$ cat src/rtl/ahb_gpio_pkg.sv
// Shared definitions for the AHB-lite GPIO block.
// Holds the register byte offsets, the AHB HTRANS/HRESP encodings, the
// response FSM state type and the byte-lane helper used by the write path.
package ahb_gpio_pkg;

  // Register byte offsets (word aligned)
  localparam logic [11:0] OFS_DATA_IN    = 12'h000;
  localparam logic [11:0] OFS_DATA_OUT   = 12'h004;
  localparam logic [11:0] OFS_DIR        = 12'h008;
  localparam logic [11:0] OFS_OUT_SET    = 12'h00C;
  localparam logic [11:0] OFS_OUT_CLR    = 12'h010;
  localparam logic [11:0] OFS_IRQ_EN     = 12'h014;
  localparam logic [11:0] OFS_IRQ_TYPE   = 12'h018;
  localparam logic [11:0] OFS_IRQ_POL    = 12'h01C;
  localparam logic [11:0] OFS_IRQ_STATUS = 12'h020;

  // AHB encodings
  localparam logic [1:0] HTRANS_IDLE   = 2'b00;
  localparam logic [1:0] HTRANS_BUSY   = 2'b01;
  localparam logic [1:0] HTRANS_NONSEQ = 2'b10;
  localparam logic [1:0] HTRANS_SEQ    = 2'b11;
  localparam logic       HRESP_OKAY    = 1'b0;
  localparam logic       HRESP_ERROR   = 1'b1;

  // Response FSM: OKAY traffic stays in ST_IDLE, a rejected access walks
  // through the two-cycle AHB error response.
  typedef enum logic [1:0] {
    ST_IDLE = 2'd0,
    ST_ERR1 = 2'd1,
    ST_ERR2 = 2'd2
  } state_e;

  // Little-endian byte enables for a transfer of 2**size bytes at addr[1:0].
  // Word and larger sizes enable all four lanes.
  function automatic logic [3:0] byte_lanes(input logic [2:0] size,
                                            input logic [1:0] lo);
    case (size)
      3'd0:    byte_lanes = 4'b0001 << lo;
      3'd1:    byte_lanes = lo[1] ? 4'b1100 : 4'b0011;
      default: byte_lanes = 4'b1111;
    endcase
  endfunction

endpackage

$ cat src/rtl/gpio_sync.sv
// Multi-flop synchroniser for asynchronous pad inputs.
// Ports:
//   clk   - clock
//   rst   - synchronous active-high reset, clears every stage
//   din   - asynchronous input bus (WIDTH bits)
//   dout  - synchronised bus, STAGES clocks behind din
module gpio_sync #(
  parameter int WIDTH  = 8,
  parameter int STAGES = 2
) (
  input  logic             clk,
  input  logic             rst,
  input  logic [WIDTH-1:0] din,
  output logic [WIDTH-1:0] dout
);

  logic [WIDTH-1:0] chain [STAGES];

  always_ff @(posedge clk) begin
    if (rst) begin
      for (int i = 0; i < STAGES; i++) chain[i] <= '0;
    end else begin
      chain[0] <= din;
      for (int i = 1; i < STAGES; i++) chain[i] <= chain[i-1];
    end
  end

  assign dout = chain[STAGES-1];

endmodule

$ cat src/rtl/ahb_gpio.sv
// AHB-lite GPIO slave with per-pin direction, set/clear helpers and
// level/edge interrupts.
// Ports:
//   HCLK, HRESET            - clock, synchronous active-high reset
//   HSEL..HWDATA            - AHB-lite slave address/data phase inputs
//   HREADYOUT, HRDATA, HRESP- AHB-lite slave response
//   gpio_i                  - asynchronous pad inputs
//   gpio_o, gpio_oe         - pad data and pad output enable (1 = drive)
//   irq                     - registered OR of enabled pending interrupts
//   fsm_state               - response FSM state, for observation
// Handshake: an address phase is taken when HSEL, HREADY and HTRANS[1] are
// all high; the data phase follows in the next cycle. OKAY transfers have
// zero wait states. A rejected access gets HREADYOUT=0/HRESP=1 then
// HREADYOUT=1/HRESP=1 and has no side effects.
module ahb_gpio
  import ahb_gpio_pkg::*;
#(
  parameter int NGPIO       = 8,
  parameter int SYNC_STAGES = 2
) (
  input  logic             HCLK,
  input  logic             HRESET,
  input  logic             HSEL,
  input  logic [11:0]      HADDR,
  input  logic [1:0]       HTRANS,
  input  logic [2:0]       HSIZE,
  input  logic             HWRITE,
  input  logic             HREADY,
  input  logic [31:0]      HWDATA,
  output logic             HREADYOUT,
  output logic [31:0]      HRDATA,
  output logic             HRESP,
  input  logic [NGPIO-1:0] gpio_i,
  output logic [NGPIO-1:0] gpio_o,
  output logic [NGPIO-1:0] gpio_oe,
  output logic             irq,
  output state_e           fsm_state
);

  logic [NGPIO-1:0] sync_in, sync_hist, rise, fall, edge_set, w1c, status_nxt;
  logic [NGPIO-1:0] data_out, dir, irq_en, irq_type, irq_pol, irq_status;
  logic [NGPIO-1:0] wmask, wbits, rd_val;
  logic [3:0]       lanes;
  logic             hist_valid, wr_en;
  logic             dp_valid, dp_write;
  logic [11:0]      dp_ofs;
  logic [1:0]       dp_lo;
  logic [2:0]       dp_size;
  logic             addr_accept, addr_bad;
  state_e           state, state_nxt;

  gpio_sync #(.WIDTH(NGPIO), .STAGES(SYNC_STAGES)) u_sync (
    .clk  (HCLK),
    .rst  (HRESET),
    .din  (gpio_i),
    .dout (sync_in)
  );

  // Address phase decode and error FSM next state. The ST_ERR1 guard
  // drops any address phase offered while HREADY is held low by our
  // own first error cycle.
  always_comb begin
    addr_accept = HSEL && HREADY && (state != ST_ERR1) &&
                  ((HTRANS == HTRANS_NONSEQ) || (HTRANS == HTRANS_SEQ));
    // Offsets are judged by word, so byte lanes of IRQ_STATUS are legal.
    addr_bad    = (HADDR[11:2] > OFS_IRQ_STATUS[11:2]) ||
                  ((HSIZE >= 3'd2) && (HADDR[1:0] != 2'b00));
    state_nxt   = ST_IDLE;
    if (state == ST_ERR1)              state_nxt = ST_ERR2;
    else if (addr_accept && addr_bad)  state_nxt = ST_ERR1;
  end

  always_ff @(posedge HCLK) begin
    if (HRESET) begin
      state     <= ST_IDLE;
      HREADYOUT <= 1'b1;
      HRESP     <= HRESP_OKAY;
      dp_valid  <= 1'b0;
      dp_write  <= 1'b0;
      dp_ofs    <= '0;
      dp_lo     <= '0;
      dp_size   <= '0;
    end else begin
      state     <= state_nxt;
      HREADYOUT <= (state_nxt != ST_ERR1);
      HRESP     <= (state_nxt == ST_IDLE) ? HRESP_OKAY : HRESP_ERROR;
      dp_valid  <= addr_accept && !addr_bad;
      if (addr_accept) begin
        dp_write <= HWRITE;
        dp_ofs   <= {HADDR[11:2], 2'b00};
        dp_lo    <= HADDR[1:0];
        dp_size  <= HSIZE;
      end
    end
  end

  assign fsm_state = state;

  // Data phase write lanes, expanded from bytes to implemented bits
  always_comb begin
    lanes = byte_lanes(dp_size, dp_lo);
    wmask = '0;
    for (int i = 0; i < NGPIO; i++) wmask[i] = lanes[i/8];
    wbits = HWDATA[NGPIO-1:0] & wmask;
    wr_en = dp_valid && dp_write;
  end

  always_ff @(posedge HCLK) begin
    if (HRESET) begin
      data_out <= '0;
      dir      <= '0;
      irq_en   <= '0;
      irq_type <= '0;
      irq_pol  <= '0;
    end else if (wr_en) begin
      case (dp_ofs)
        OFS_DATA_OUT: data_out <= (data_out & ~wmask) | wbits;
        OFS_DIR:      dir      <= (dir & ~wmask) | wbits;
        OFS_OUT_SET:  data_out <= data_out | wbits;
        OFS_OUT_CLR:  data_out <= data_out & ~wbits;
        OFS_IRQ_EN:   irq_en   <= (irq_en & ~wmask) | wbits;
        OFS_IRQ_TYPE: irq_type <= (irq_type & ~wmask) | wbits;
        OFS_IRQ_POL:  irq_pol  <= (irq_pol & ~wmask) | wbits;
        default: ;
      endcase
    end
  end

  // Interrupt status. Edge bits are sticky and W1C, with a new edge
  // winning over a same-cycle clear. Level bits simply follow the pin.
  // hist_valid masks the first cycle out of reset so the history flop's
  // reset value cannot fake an edge.
  always_comb begin
    rise       = sync_in & ~sync_hist;
    fall       = ~sync_in & sync_hist;
    edge_set   = hist_valid ? (irq_type & ((irq_pol & rise) | (~irq_pol & fall))) : '0;
    w1c        = (wr_en && (dp_ofs == OFS_IRQ_STATUS)) ? wbits : '0;
    status_nxt = (irq_type & ((irq_status & ~w1c) | edge_set)) |
                 (~irq_type & ~(sync_in ^ irq_pol));
  end

  always_ff @(posedge HCLK) begin
    if (HRESET) begin
      sync_hist  <= '0;
      hist_valid <= 1'b0;
      irq_status <= '0;
      irq        <= 1'b0;
    end else begin
      sync_hist  <= sync_in;
      hist_valid <= 1'b1;
      irq_status <= status_nxt;
      irq        <= |(irq_status & irq_en);
    end
  end

  // Read data is driven only during an OKAY read data phase
  always_comb begin
    rd_val = '0;
    case (dp_ofs)
      OFS_DATA_IN:    rd_val = sync_in;
      OFS_DATA_OUT:   rd_val = data_out;
      OFS_DIR:        rd_val = dir;
      OFS_IRQ_EN:     rd_val = irq_en;
      OFS_IRQ_TYPE:   rd_val = irq_type;
      OFS_IRQ_POL:    rd_val = irq_pol;
      OFS_IRQ_STATUS: rd_val = irq_status;
      default:        rd_val = '0;
    endcase
    HRDATA = '0;
    if (dp_valid && !dp_write) HRDATA[NGPIO-1:0] = rd_val;
  end

  assign gpio_o  = data_out;
  assign gpio_oe = dir;

  // Bits that are legitimately ignored for narrow NGPIO
  logic unused_bits;
  assign unused_bits = ^{HWDATA, lanes};

endmodule

$ cat config.mk
export PLATFORM = asap7
export DESIGN_NAME = ahb_gpio
export DESIGN_NICKNAME = d
export VERILOG_FILES = /design/src/rtl/ahb_gpio_pkg.sv /design/src/rtl/gpio_sync.sv /design/src/rtl/ahb_gpio.sv
export SDC_FILE = /design/constraint.sdc
export NUM_CORES = 1
export LEC_CHECK = 0
export BUFFER_PORTS_ARGS = -buffer_cell BUFx2_ASAP7_75t_R
export CAP_MARGIN = 20
export CELL_PAD_IN_SITES_DETAIL_PLACEMENT = 2
export CELL_PAD_IN_SITES_GLOBAL_PLACEMENT = 2
export CORE_MARGIN = 1
export CORE_UTILIZATION = 39
export CORNER = TC
export CTS_CLUSTER_DIAMETER = 40
export DETAILED_ROUTE_END_ITERATION = 7
export PLACE_DENSITY_LB_ADDON = 0.1
export RECOVER_POWER = 50
export SYNTH_ARGS = -nofsm -noshare
export SYNTH_HDL_FRONTEND = slang
export SYNTH_SLANG_ARGS = --single-unit
$ cat constraint.sdc
# times in ps, capacitances in fF
create_clock -name HCLK -period 630 [get_ports HCLK]
set_input_delay 63 -clock HCLK [delete_from_list [all_inputs] [get_ports HCLK]]
set_output_delay 63 -clock HCLK [all_outputs]
set_load 5 [all_outputs]
### After elaboration in Yosys (flattened, before gate mapping)

Memories as Yosys holds them, arrays and structs flattened.
Cells that the tools add are included.

| operators by class | value |
|---|---|
| eq/ne operators | 14 |
| shifts and indexed selects | 1 |
| bitwise logic cells | 36 |
| reductions and logical operators | 24 |
| $lt $le $gt $ge | 2 |
| multiplexer cells | 15 |

Operators by type and width:

| kind | count |
|---|---|
| 8-bit bitwise AND | 16 |
| 8-bit bitwise OR | 9 |
| 8-bit NOT | 8 |
| 8-bit one-hot mux with 7 select lines | 1 |
| 10-bit by 3-bit equality test with 1-bit output (second input constant) | 4 |
| 8-bit two-way mux | 5 |
| 8-bit one-hot mux with 3 select lines | 1 |
| 10-bit by 2-bit equality test with 1-bit output (second input constant) | 2 |
| 12-bit zero test | 1 |
| 10-bit by 1-bit equality test with 1-bit output (second input constant) | 1 |
| 10-bit by 4-bit equality test with 1-bit output (second input constant) | 1 |
| 10-bit by 4-bit greater-than comparator with 1-bit output (second input constant) | 1 |
| 2-bit AND reduction | 5 |
| 1-bit logical AND | 9 |
| 8-bit OR reduction | 1 |
| 8-bit bitwise XOR | 1 |
| 1-bit two-way mux | 6 |
| 2-bit equality test (second input constant) | 2 |
| 2-bit by 1-bit inequality test with 1-bit output (second input constant) | 2 |
| 3-bit by 1-bit equality test with 1-bit output (second input constant) | 1 |
| 3-bit by 2-bit >= comparator with 1-bit output (second input constant) | 1 |
| 3-bit zero test | 1 |
| 3-bit nonzero test | 1 |
| 2-bit by 1-bit equality test with 1-bit output (second input constant) | 1 |
| other kinds (8) | 11 |

| word-level totals | value |
|---|---|
| memories kept | 1 |
| input port bits | 62 |
| output and inout bits | 53 |
| register bits after elaboration | 79 |
| logic and storage cells | 110 |
| memory bits (writable) | 16 |

Memory list:

| memory | depth | width | read ports | clocked after Yosys merged registers in | write ports | line | text |
|---|---|---|---|---|---|---|---|
| u_sync.chain | 2 | 8 | 2 | 0 | 2 | gpio_sync.sv:17 | `logic [WIDTH-1:0] chain [STAGES];` |

### Longest topological paths before layout

Gate-level depths: netlist (run 1).
An unclocked memory read counts as a cell.

| logic depth | value |
|---|---|
| depth after elaboration | 10 |
| depth in mapped cells | 7 |
| gate-level depth less buffers | 5 |

### Hierarchy

From an unflattened synthesis (run 1), not the netlist that was laid out.

| second synthesis, totals | value |
|---|---|
| cell total of the unflattened synthesis | 579 |
| area, all modules | 72.783 µm² |

By module, submodules not included:

| module | cells an instance | sequential area each (µm²) | times used | area each (µm²) |
|---|---|---|---|---|
| ahb_gpio | 529 | 23.036 | 1 | 64.910 |
| gpio_sync | 50 | 4.666 | 1 | 7.873 |

### Worst setup path before layout (run 1)

No wires, ideal clock.

| path | value |
|---|---|
| path type | register -> output |
| from | register dp_ofs[2] |
| to | output HRDATA[1] |
| data arrival time | 243.8 ps |
| data required time | 567.0 ps |
| buffers on the path | 2 |
| setup slack | 323.2 ps |
| stages on the path, launching flop included | 8 |
| cell sequence | DFFHQNx1 > BUFx4f > INVx1 > AND2x2 > BUFx2 > AOI22x1 > OA22x2 > AOI21x1 |

| between the ends | value |
|---|---|
| word-level cells in the longest chain between the ends | 3 |
| elaborated cells on any way between the ends | 9 |
| classes of those cells | eq/ne: 6; mux: 2; reduce/logical: 1 |

Ends and longest elaborated chain:

| element | line | text |
|---|---|---|
| start: declaration | ahb_gpio.sv:46 | `logic [11:0] dp_ofs;` |
| start signal: assignment | ahb_gpio.sv:90 | `dp_ofs <= {HADDR[11:2], 2'b00};` |
| 10-bit by 4-bit equality test with 1-bit output (tied with other cells) | ahb_gpio.sv:159 | `case (dp_ofs)` |
| 8-bit one-hot mux with 7 select lines * | ahb_gpio.sv:159 |  |
| 8-bit two-way mux * | ahb_gpio.sv:170 | `if (dp_valid && !dp_write) HRDATA[NGPIO-1:0] = rd_val;` |
| end: declaration | ahb_gpio.sv:31 | `output logic [31:0] HRDATA,` |

Mark *: on every way between the ends. The rest lies on a longest branch, timed or not.

### Worst setup path in the final report (run 1)

Ends and elaborated chain as after synthesis.

==> impl_metrics.toml, run 1 <==
[floorplan]
die_w_um = 15.7
fp-row-count = 50
start_util_pct = 39.7
die_h_um = 15.7
ioPinCount = 115
design.core.area_um2 = 184
die-area_um2 = 247

[grt]
overflow = 0
grt_pass1_wl_um = 2710
grt_use_total_pct = 8.93
grt_pass1_vias = 5031
grt_max_degree = 52

[pwr]
leakage_nw = 68.0
power.density_mw_per_mm2 = 4350
ir_drop_v = 0.00104

[clock_network]
path_clk_slew_ps = 30
htree_levels = 3
cts_hold_buffers = 0
clk_latency_ps = 67
cts_setup_buffers = 0
cts_tree = "done"
cts_root_buf = "BUFx4"
cts_buffer_depth = 2
cts_buffers = 9
ctsResizeCount = 0
cts.sinks = 95

[placement]
placed_cell_area_um2 = 78.0
place_congestion = 0.579
port_buffers = 65
hpwlAfterDp_um = 1320

[timing]
finalCritPeriodShare_pct = 70.6
worst_hold_slack_ps = 9.60
final_hold_viol_count = 0
slew_headroom_pct = 4.32
rsz0062_at_grt = "false"
setup_viol = 0
finClkSkew_ps = 4.45
finalCriticalPeriod_ps = 445
max_freq_ghz = 2.25
worstMarginPinSlew_ps = 306
fin_tns_setup_ps = 0
maxSlewViolCount = 0

[critical_path]
worstSetupPathType = "reg2out"
startpoint_type = "flop"
cp-startpoint = "dp_ofs[2]"
r2r_slack_ps = 308
crit_path_end_kind = "output port"
crit_path_max_fanout = 17
arrival_ps = 382
crit_required_ps = 567
r2r_start = "dp_size[2]"

[route]
m3_length_um = 897
m2Wirelength_um = 738
vias = 5082
wl_m4_um = 98
drt_wl_total_um = 1790
drt-pass1-iter-count = 3
ant_nets = 0
dr.first_iter.drc_count = 87
drc = 0
wl_per_cell_um = 2.60
routed_via_density = 7.37

[synthesis]
synth_ff_type = "DFFHQNx1"
yosys_warnings = 1
synthArstFlopShare_pct = 0
ys_ff_latch = 95
seq_area_frac_synth_pct = 37.8
postSynthCellCount = 538
synthDistinctLibCells = 33
syn-cell-area_um2 = 73.2
avgSynthCellArea_um2 = 0.136

[final_layout]
final_cell_mix = "DFFHQNx1 (95), BUFx2 (67), INVx1 (53), NAND2x1 (32), OA211x2 (29)"
diodes = 0
syn_to_final_growth_pct = 9.02
fin_area_um2 = 79.8
final_common_cell = "DFFHQNx1"
final_layout_size_suffix_gt1_share_pct = 37.6
nets = 647
n_fill_cell = 1125

[run_status]
outcome = "finished, final reports clean"

[min_path]
hp-class = "in2reg"
min_from = "gpio_i[2]"

[run]
cap_violations = 0
[stage by stage]
stage          worst slack (ps)  cells  total power, mW  util [%]
2_1_floorplan               323    561            0.235         -
3_3_place_gp                262    674            0.242      42.3
3_5_place_dp                263    674            0.242      42.3
4_1_cts                     183    690            0.349      43.3
5_1_grt                     169    690            0.357      43.3
6_report                    185    690            0.347      43.3
[state kept, by name, summed over array words and instances (netlist names)]
name and flops:
HRESP 1, irq 1, u_sync.chain 16, irq_status 8
HREADYOUT 1, sync_hist 8, dp_write 1, dp_ofs 10
gpio_oe 8, irq_pol 8, hist_valid 1, irq_type 8
dp_valid 1, dp_size 3, dp_lo 2, irq_en 8
gpio_o 8, fsm_state 2
[synthesized netlist by cell type, types with 8 or more instances]
| cell type | count | area (um2) |
|---|---|---|
| OA21x2 | 24 | 2.45 |
| NAND2x1 | 31 | 2.71 |
| BUFx2 | 53 | 3.86 |
| AO211x2 | 14 | 3.27 |
| DFFHQNx1 | 95 | 27.7 |
| OR2x2 | 16 | 1.40 |
| AOI21x1 | 9 | 1.05 |
| NOR2x1 | 20 | 1.75 |
| AND2x2 | 21 | 1.84 |
| AND4x1 | 28 | 2.86 |
| AOI211x1 | 26 | 4.55 |
| AOI221x1 | 8 | 1.63 |
| XOR2x2 | 8 | 1.28 |
| AO21x1 | 27 | 2.36 |
| OA211x2 | 29 | 3.38 |
| INVx1 | 53 | 2.32 |
| AO32x2 | 8 | 1.05 |
| OR3x1 | 24 | 2.10 |
| OA22x2 | 11 | 1.60 |
[power by group]
group,switching [mW],leakage [nW],internal [mW]
Sequential,0.00489,21.1,0.181
Clock,0.0659,2.36,0.0462
Combinational,0.0310,44.5,0.0176
Total,0.102,68.0,0.245
[worst max-delay path, cell delays in order (launching register included)]
cell and delay [ps]:
DFFHQNx1 54, BUFx3 41, INVx1 54, AND2x2 59, AOI22x1 24, OA22x2 27
AOI21x1 11, BUFx2 35
[cells by family after synthesis]
| kind of cell | Yosys count | share of synthesized area, % |
|---|---|---|
| AO/OA/AOI/OAI | 165 | 30.9 |
| AND/OR/NAND/NOR | 159 | 20.5 |
| buffers and inverters | 110 | 9.00 |
| flip-flops | 95 | 37.8 |
| XOR/XNOR | 8 | 1.75 |
| other | 1 | 0.0597 |
[per-layer routing]
| layer | GRT usage [%] | vias to the layer above | part of all wire (%) |
|---|---|---|---|
| M3 | 18.5 | 203 | 50 |
| M2 | 19.7 | 2850 | 41 |
| M6 | 0 | 0 | 0 |
| M7 | 0 | - | 0 |
| M5 | 2.88 | 0 | 3.2 |
| M1 | - | 1968 | - |
| M4 | 2.20 | 61 | 5.5 |
[final cells by class]
type	count	area (um2)	area share [%]
sequential	95	27.7	34.7
tap	100	2.92	3.65
inverter	53	2.32	2.90
tie	24	1.05	1.32
clock inverter	4	0.423	0.530
clock buffer	12	1.44	1.81
timing repair buffer	70	5.15	6.45
multi-input combinational	332	38.8	48.6
[worst paths after layout]
check,to,depth (start not counted)
setup / recovery,HRDATA[1],7
hold / removal,u_sync.chain[0][2],2
setup reg to reg,irq_pol[2],4
hold reg to reg,u_sync.chain[0][9],1
Note: power is estimated with default switching activity, not from simulation.
==> run 2, diff against run 1 <==
- CORE_UTILIZATION: 39 -> 36
- clock period: 630 -> 445 ps (I/O delays scaled with it)
==> run 2 against run 1 <==
  * Critical path depth shrank 1
  * Utilization shrank 2.9 points
  * Power grew 39%
  * Non-clock buffer count grew 8
  * Largest power group unchanged
  * Critical endpoint is now HRDATA[6]
  * Worst hold slack lost 3.8 ps
  * Combinational power grew 44%
  * Sequential power grew 42%
  * Worst setup slack lost 150 ps
  * Die area grew 7.2%
==> impl_metrics.toml, run 2 (synthesized netlist as in run 1, its figures left out) <==
[floorplan]
die_w_um = 16.3
die_h_um = 16.3
ioPinCount = 115
fp-row-count = 52
start_util_pct = 36.7
die-area_um2 = 264
design.core.area_um2 = 199

[pwr]
leakage_nw = 68.2
ir_drop_v = 0.00147
power.density_mw_per_mm2 = 6000

[placement]
dp_cells = 678
place_congestion = 0.581
hpwlAfterDp_um = 1360
port_buffers = 65
placed_cell_area_um2 = 78.2

[timing]
setup_viol = 0
fin_tns_setup_ps = 0
slew_headroom_pct = 6.11
maxSlewViolCount = 0
final_hold_viol_count = 0
rsz0062_at_grt = "false"
finalCriticalPeriod_ps = 411
max_freq_ghz = 2.43
worstMarginPinSlew_ps = 300
finClkSkew_ps = 5.02
finalCritPeriodShare_pct = 92.3

[clock_network]
cts_root_buf = "BUFx4"
path_clk_slew_ps = 30
cts_setup_buffers = 0
cts_buffers = 9
cts_buffer_depth = 2
clk_latency_ps = 67
htree_levels = 3
cts_tree = "done"
cts.sinks = 95

[run_status]
outcome = "finished, final reports clean"

[final_layout]
final_common_cell = "DFFHQNx1"
diodes = 0
top_register = "u_sync.chain"
fin_area_um2 = 80.6
reg.largest.list = "u_sync.chain: 16 flops, dp_ofs: 10 flops"
final_layout_size_suffix_gt1_share_pct = 38.6
syn_to_final_growth_pct = 10.0
nets = 655
fin_cells = 702
n_fill_cell = 1239
largest_reg_flops = 16
final_cell_mix = "DFFHQNx1 (95), BUFx2 (77), INVx1 (52), NAND2x1 (32), OA211x2 (29)"

[route]
routed_via_density = 7.42
drc = 0
vias = 5211
ant_nets = 0
wl_per_cell_um = 2.64
drt-pass1-iter-count = 4
dr.first_iter.drc_count = 90
drt_wl_total_um = 1850

[critical_path]
crit_path_max_fanout = 12
startpoint_type = "flop"
worstSetupPathType = "reg2out"
crit_required_ps = 401
crit_path_end_kind = "output port"
reg2regPathDepth = 5
arrival_ps = 366

[min_path]
hold_depth = 2
hp-class = "in2reg"

[grt]
grt_pass1_vias = 5212
overflow = 0
grt_max_degree = 51
grt_use_total_pct = 8.55
grt_pass1_wl_um = 2800

[run]
cap_violations = 0
## run 2: final timing paths
path / start / end / slack [ps]
worst max-delay path: dp_ofs[2] / HRDATA[6] / 34
worst min-delay path: HWRITE / dp_write / 6
worst min register to register: u_sync.chain[0][2] / u_sync.chain[0][10] / 45
worst max register to register: dp_ofs[2] / gpio_o[2] / 130
## run 2: timing repair
item	4_1_cts	5_1_grt
hold buffers	8	0
endpoints found under the hold margin	8	0
setup endpoints to repair	0	2
resized for setup	0	1
## run 2: per-stage QoR
step,utilization (%),hold slack [ps],power [mW],worst slack (ps)
2_1_floorplan,-,48.9,0.333,157
3_3_place_gp,39.2,49.3,0.343,89.4
3_5_place_dp,39.2,49.6,0.344,87.2
4_1_cts,40.4,3.47,0.485,10.3
5_1_grt,40.4,0.614,0.497,24.8
6_report,40.4,5.76,0.484,34.3
## run 2: power by group
part	switching, mW	internal (mW)
clock	0.0906	0.0585
combinational	0.0440	0.0259
sequential	0.00746	0.257
## run 2: critical path, cell delays in order, from the launching register on
cell and delay (ps):
DFFHQNx1 100, INVx2 47, AND2x2 55, AOI22x1 22, OA22x2 27, AOI21x1 11
BUFx2 35
## run 2: area by class of cell
class                   count  area (um2)  area share, %
multi-input cells         332        38.8           48.2
repair buffers             78        5.73           7.11
inverters                  53        2.33           2.90
well taps                 104        3.03           3.76
clock buffers              13        1.39           1.72
tie cells                  24        1.05           1.30
flip-flops and latches     95        27.7           34.4
clock inverters             3       0.496          0.615
## run 2: per-layer routing
layer | global-route usage, % | wire length (um) | share of wire [%]
M7 | 0 | 0 | 0
M6 | 0 | 0 | 0
M5 | 2.32 | 49 | 2.6
M4 | 1.92 | 97 | 5.2
M3 | 18.3 | 943 | 51
M2 | 18.7 | 761 | 41
==> run 3, diff against run 2 <==
- clock period: 445 -> 380 ps (I/O delays scaled with it)
==> run 3 against run 2 <==
  * Worst hold slack improved by 11 ps
  * Register-to-register slack got worse by 46 ps
  * Routed wire length increased by 2.7%
  * Clock skew increased by 0.41 ps
  * Utilization increased by 2.0 points
  * Combinational power increased by 30%
  * Worst setup slack got worse by 21 ps
  * Via count increased by 3.0%
  * Die area unchanged
  * Power increased by 30%
  * Largest cell class unchanged
==> impl_metrics.toml, run 3 (synthesized netlist as in run 1, its figures left out) <==
[run_status]
outcome = "finished, final reports clean"

[floorplan]
start_util_pct = 36.7
design.core.area_um2 = 199
ioPinCount = 115
fp-row-count = 52
die_h_um = 16.3
die-area_um2 = 264
die_w_um = 16.3

[clock_network]
htree_levels = 3
cts.sinks = 95
cts_buffers = 9
cts_buffer_depth = 2
cts_tree = "done"
path_clk_slew_ps = 30
cts_root_buf = "BUFx4"
clk_latency_ps = 67

[critical_path]
startpoint_type = "flop"
crit_path_end_kind = "output port"
crit_required_ps = 342
reg2regPathDepth = 5
cp-startpoint = "dp_ofs[8]"
crit_path_max_fanout = 4
worstSetupPathType = "reg2out"
arrival_ps = 328
r2r_start = "dp_ofs[11]"

[timing]
max_freq_ghz = 2.73
finalCritPeriodShare_pct = 96.4
fin_tns_setup_ps = 0
final_hold_viol_count = 0
worstMarginPinSlew_ps = 283
slew_headroom_pct = 11.4
maxSlewViolCount = 0
finClkSkew_ps = 5.42
rsz0062_at_grt = "true"
setup_viol = 0
finalCriticalPeriod_ps = 366

[final_layout]
final_cell_mix = "BUFx2 (102), DFFHQNx1 (94), INVx1 (52), NAND2x1 (32), OA211x2 (29)"
syn_to_final_growth_pct = 15.5
nets = 696
largest_reg_flops = 16
seq_area_um2 = 27.7
final_common_cell = "BUFx2"
top_register = "u_sync.chain"
diodes = 0
reg.largest.list = "u_sync.chain: 16 flops, dp_ofs: 10 flops"
n_fill_cell = 1251
fin_area_um2 = 84.6
multiInputGateArea_um2 = 38.9
fin_util_pct = 42.4
final_layout_size_suffix_gt1_share_pct = 43.0

[run]
cap_violations = 0

[pwr]
leakage_nw = 74.3
ir_drop_v = 0.00185
power.density_mw_per_mm2 = 7420

[route]
drc = 0
drt-pass1-iter-count = 4
drt_wl_total_um = 1900
vias = 5367
routed_via_density = 7.22
wl_per_cell_um = 2.56
dr.first_iter.drc_count = 103
ant_nets = 0

[grt]
grt_pass1_wl_um = 2890
grt_use_total_pct = 8.79
grt_pass1_vias = 5299
overflow = 0
grt_max_degree = 50

[placement]
placed_cell_area_um2 = 78.5
hpwlAfterDp_um = 1370
place_congestion = 0.571
port_buffers = 65

[min_path]
hp-class = "in2reg"
min_from = "HSIZE[0]"
hold_depth = 3
==> run 3: cell count changes in the layout (fill, tap and decap cells not counted), moves of 2 or more <==
| cell | previous run | this run |
|---|---|---|
| BUFx6f | 0 | 2 |
| BUFx24 | 0 | 2 |
| BUFx3 | 3 | 14 |
| BUFx4f | 1 | 4 |
| BUFx2 | 77 | 102 |
==> run 3: cell type report <==
type                       count  area share [%]
sequential                    95            32.8
clock inverter                 1           0.121
inverter                      53            2.78
timing repair buffer         119            10.7
clock buffer                  15            2.78
tap                          104            3.59
multi-input combinational    332            46.0
tie                           24            1.24
==> run 3: final timing paths <==
path	to	slack, ps
setup / recovery	HRDATA[0]	14
hold / removal	dp_size[0]	16
setup reg to reg	gpio_o[0]	84
hold reg to reg	u_sync.chain[0][10]	44
==> run 3: per-stage QoR <==
step                      instances  power (mW)  setup WS, ps  hold WS (ps)
after floorplan                 561       0.390          98.2          44.0
after global placement          681       0.402          68.4          49.1
after detailed placement        681       0.403          67.1          49.5
after CTS                       727       0.627          2.23        0.0509
after global routing            743       0.645        -0.291          11.7
final                           743       0.628          13.6          16.4
==> run 3: report_power, final <==
part | total (mW) | switching (mW) | internal [mW] | leakage [nW]
clock network | 0.228 | 0.106 | 0.122 | 3.35
registers | 0.309 | 0.00796 | 0.301 | 21.1
logic | 0.0913 | 0.0543 | 0.0369 | 49.8
total | 0.628 | 0.168 | 0.460 | 74.3
==> run 3: what timing repair did <==
item | in CTS | in global routing
setup buffers | 1 | 4
hold buffers | 29 | 12
resized for setup | 4 | 12
hold endpoints to repair | 25 | 12
setup endpoints to repair | 8 | 8
==> run 3: worst max-delay path, stage by stage, from the launching register on <==
cell,delay (ps)
DFFHQNx1,64
AND4x2,46
INVx1,14
OR5x1,59
OA22x2,33
AOI21x1,11
BUFx2,32
==> run 3: layer usage <==
metal  wire length, um  track usage, %  part of all wire (%)
M5                  66            2.84                   3.5
M3                 950            18.4                    50
M7                   0               0                     0
M4                 105            1.92                   5.5
M2                 779            19.3                    41
M6                   0               0                     0
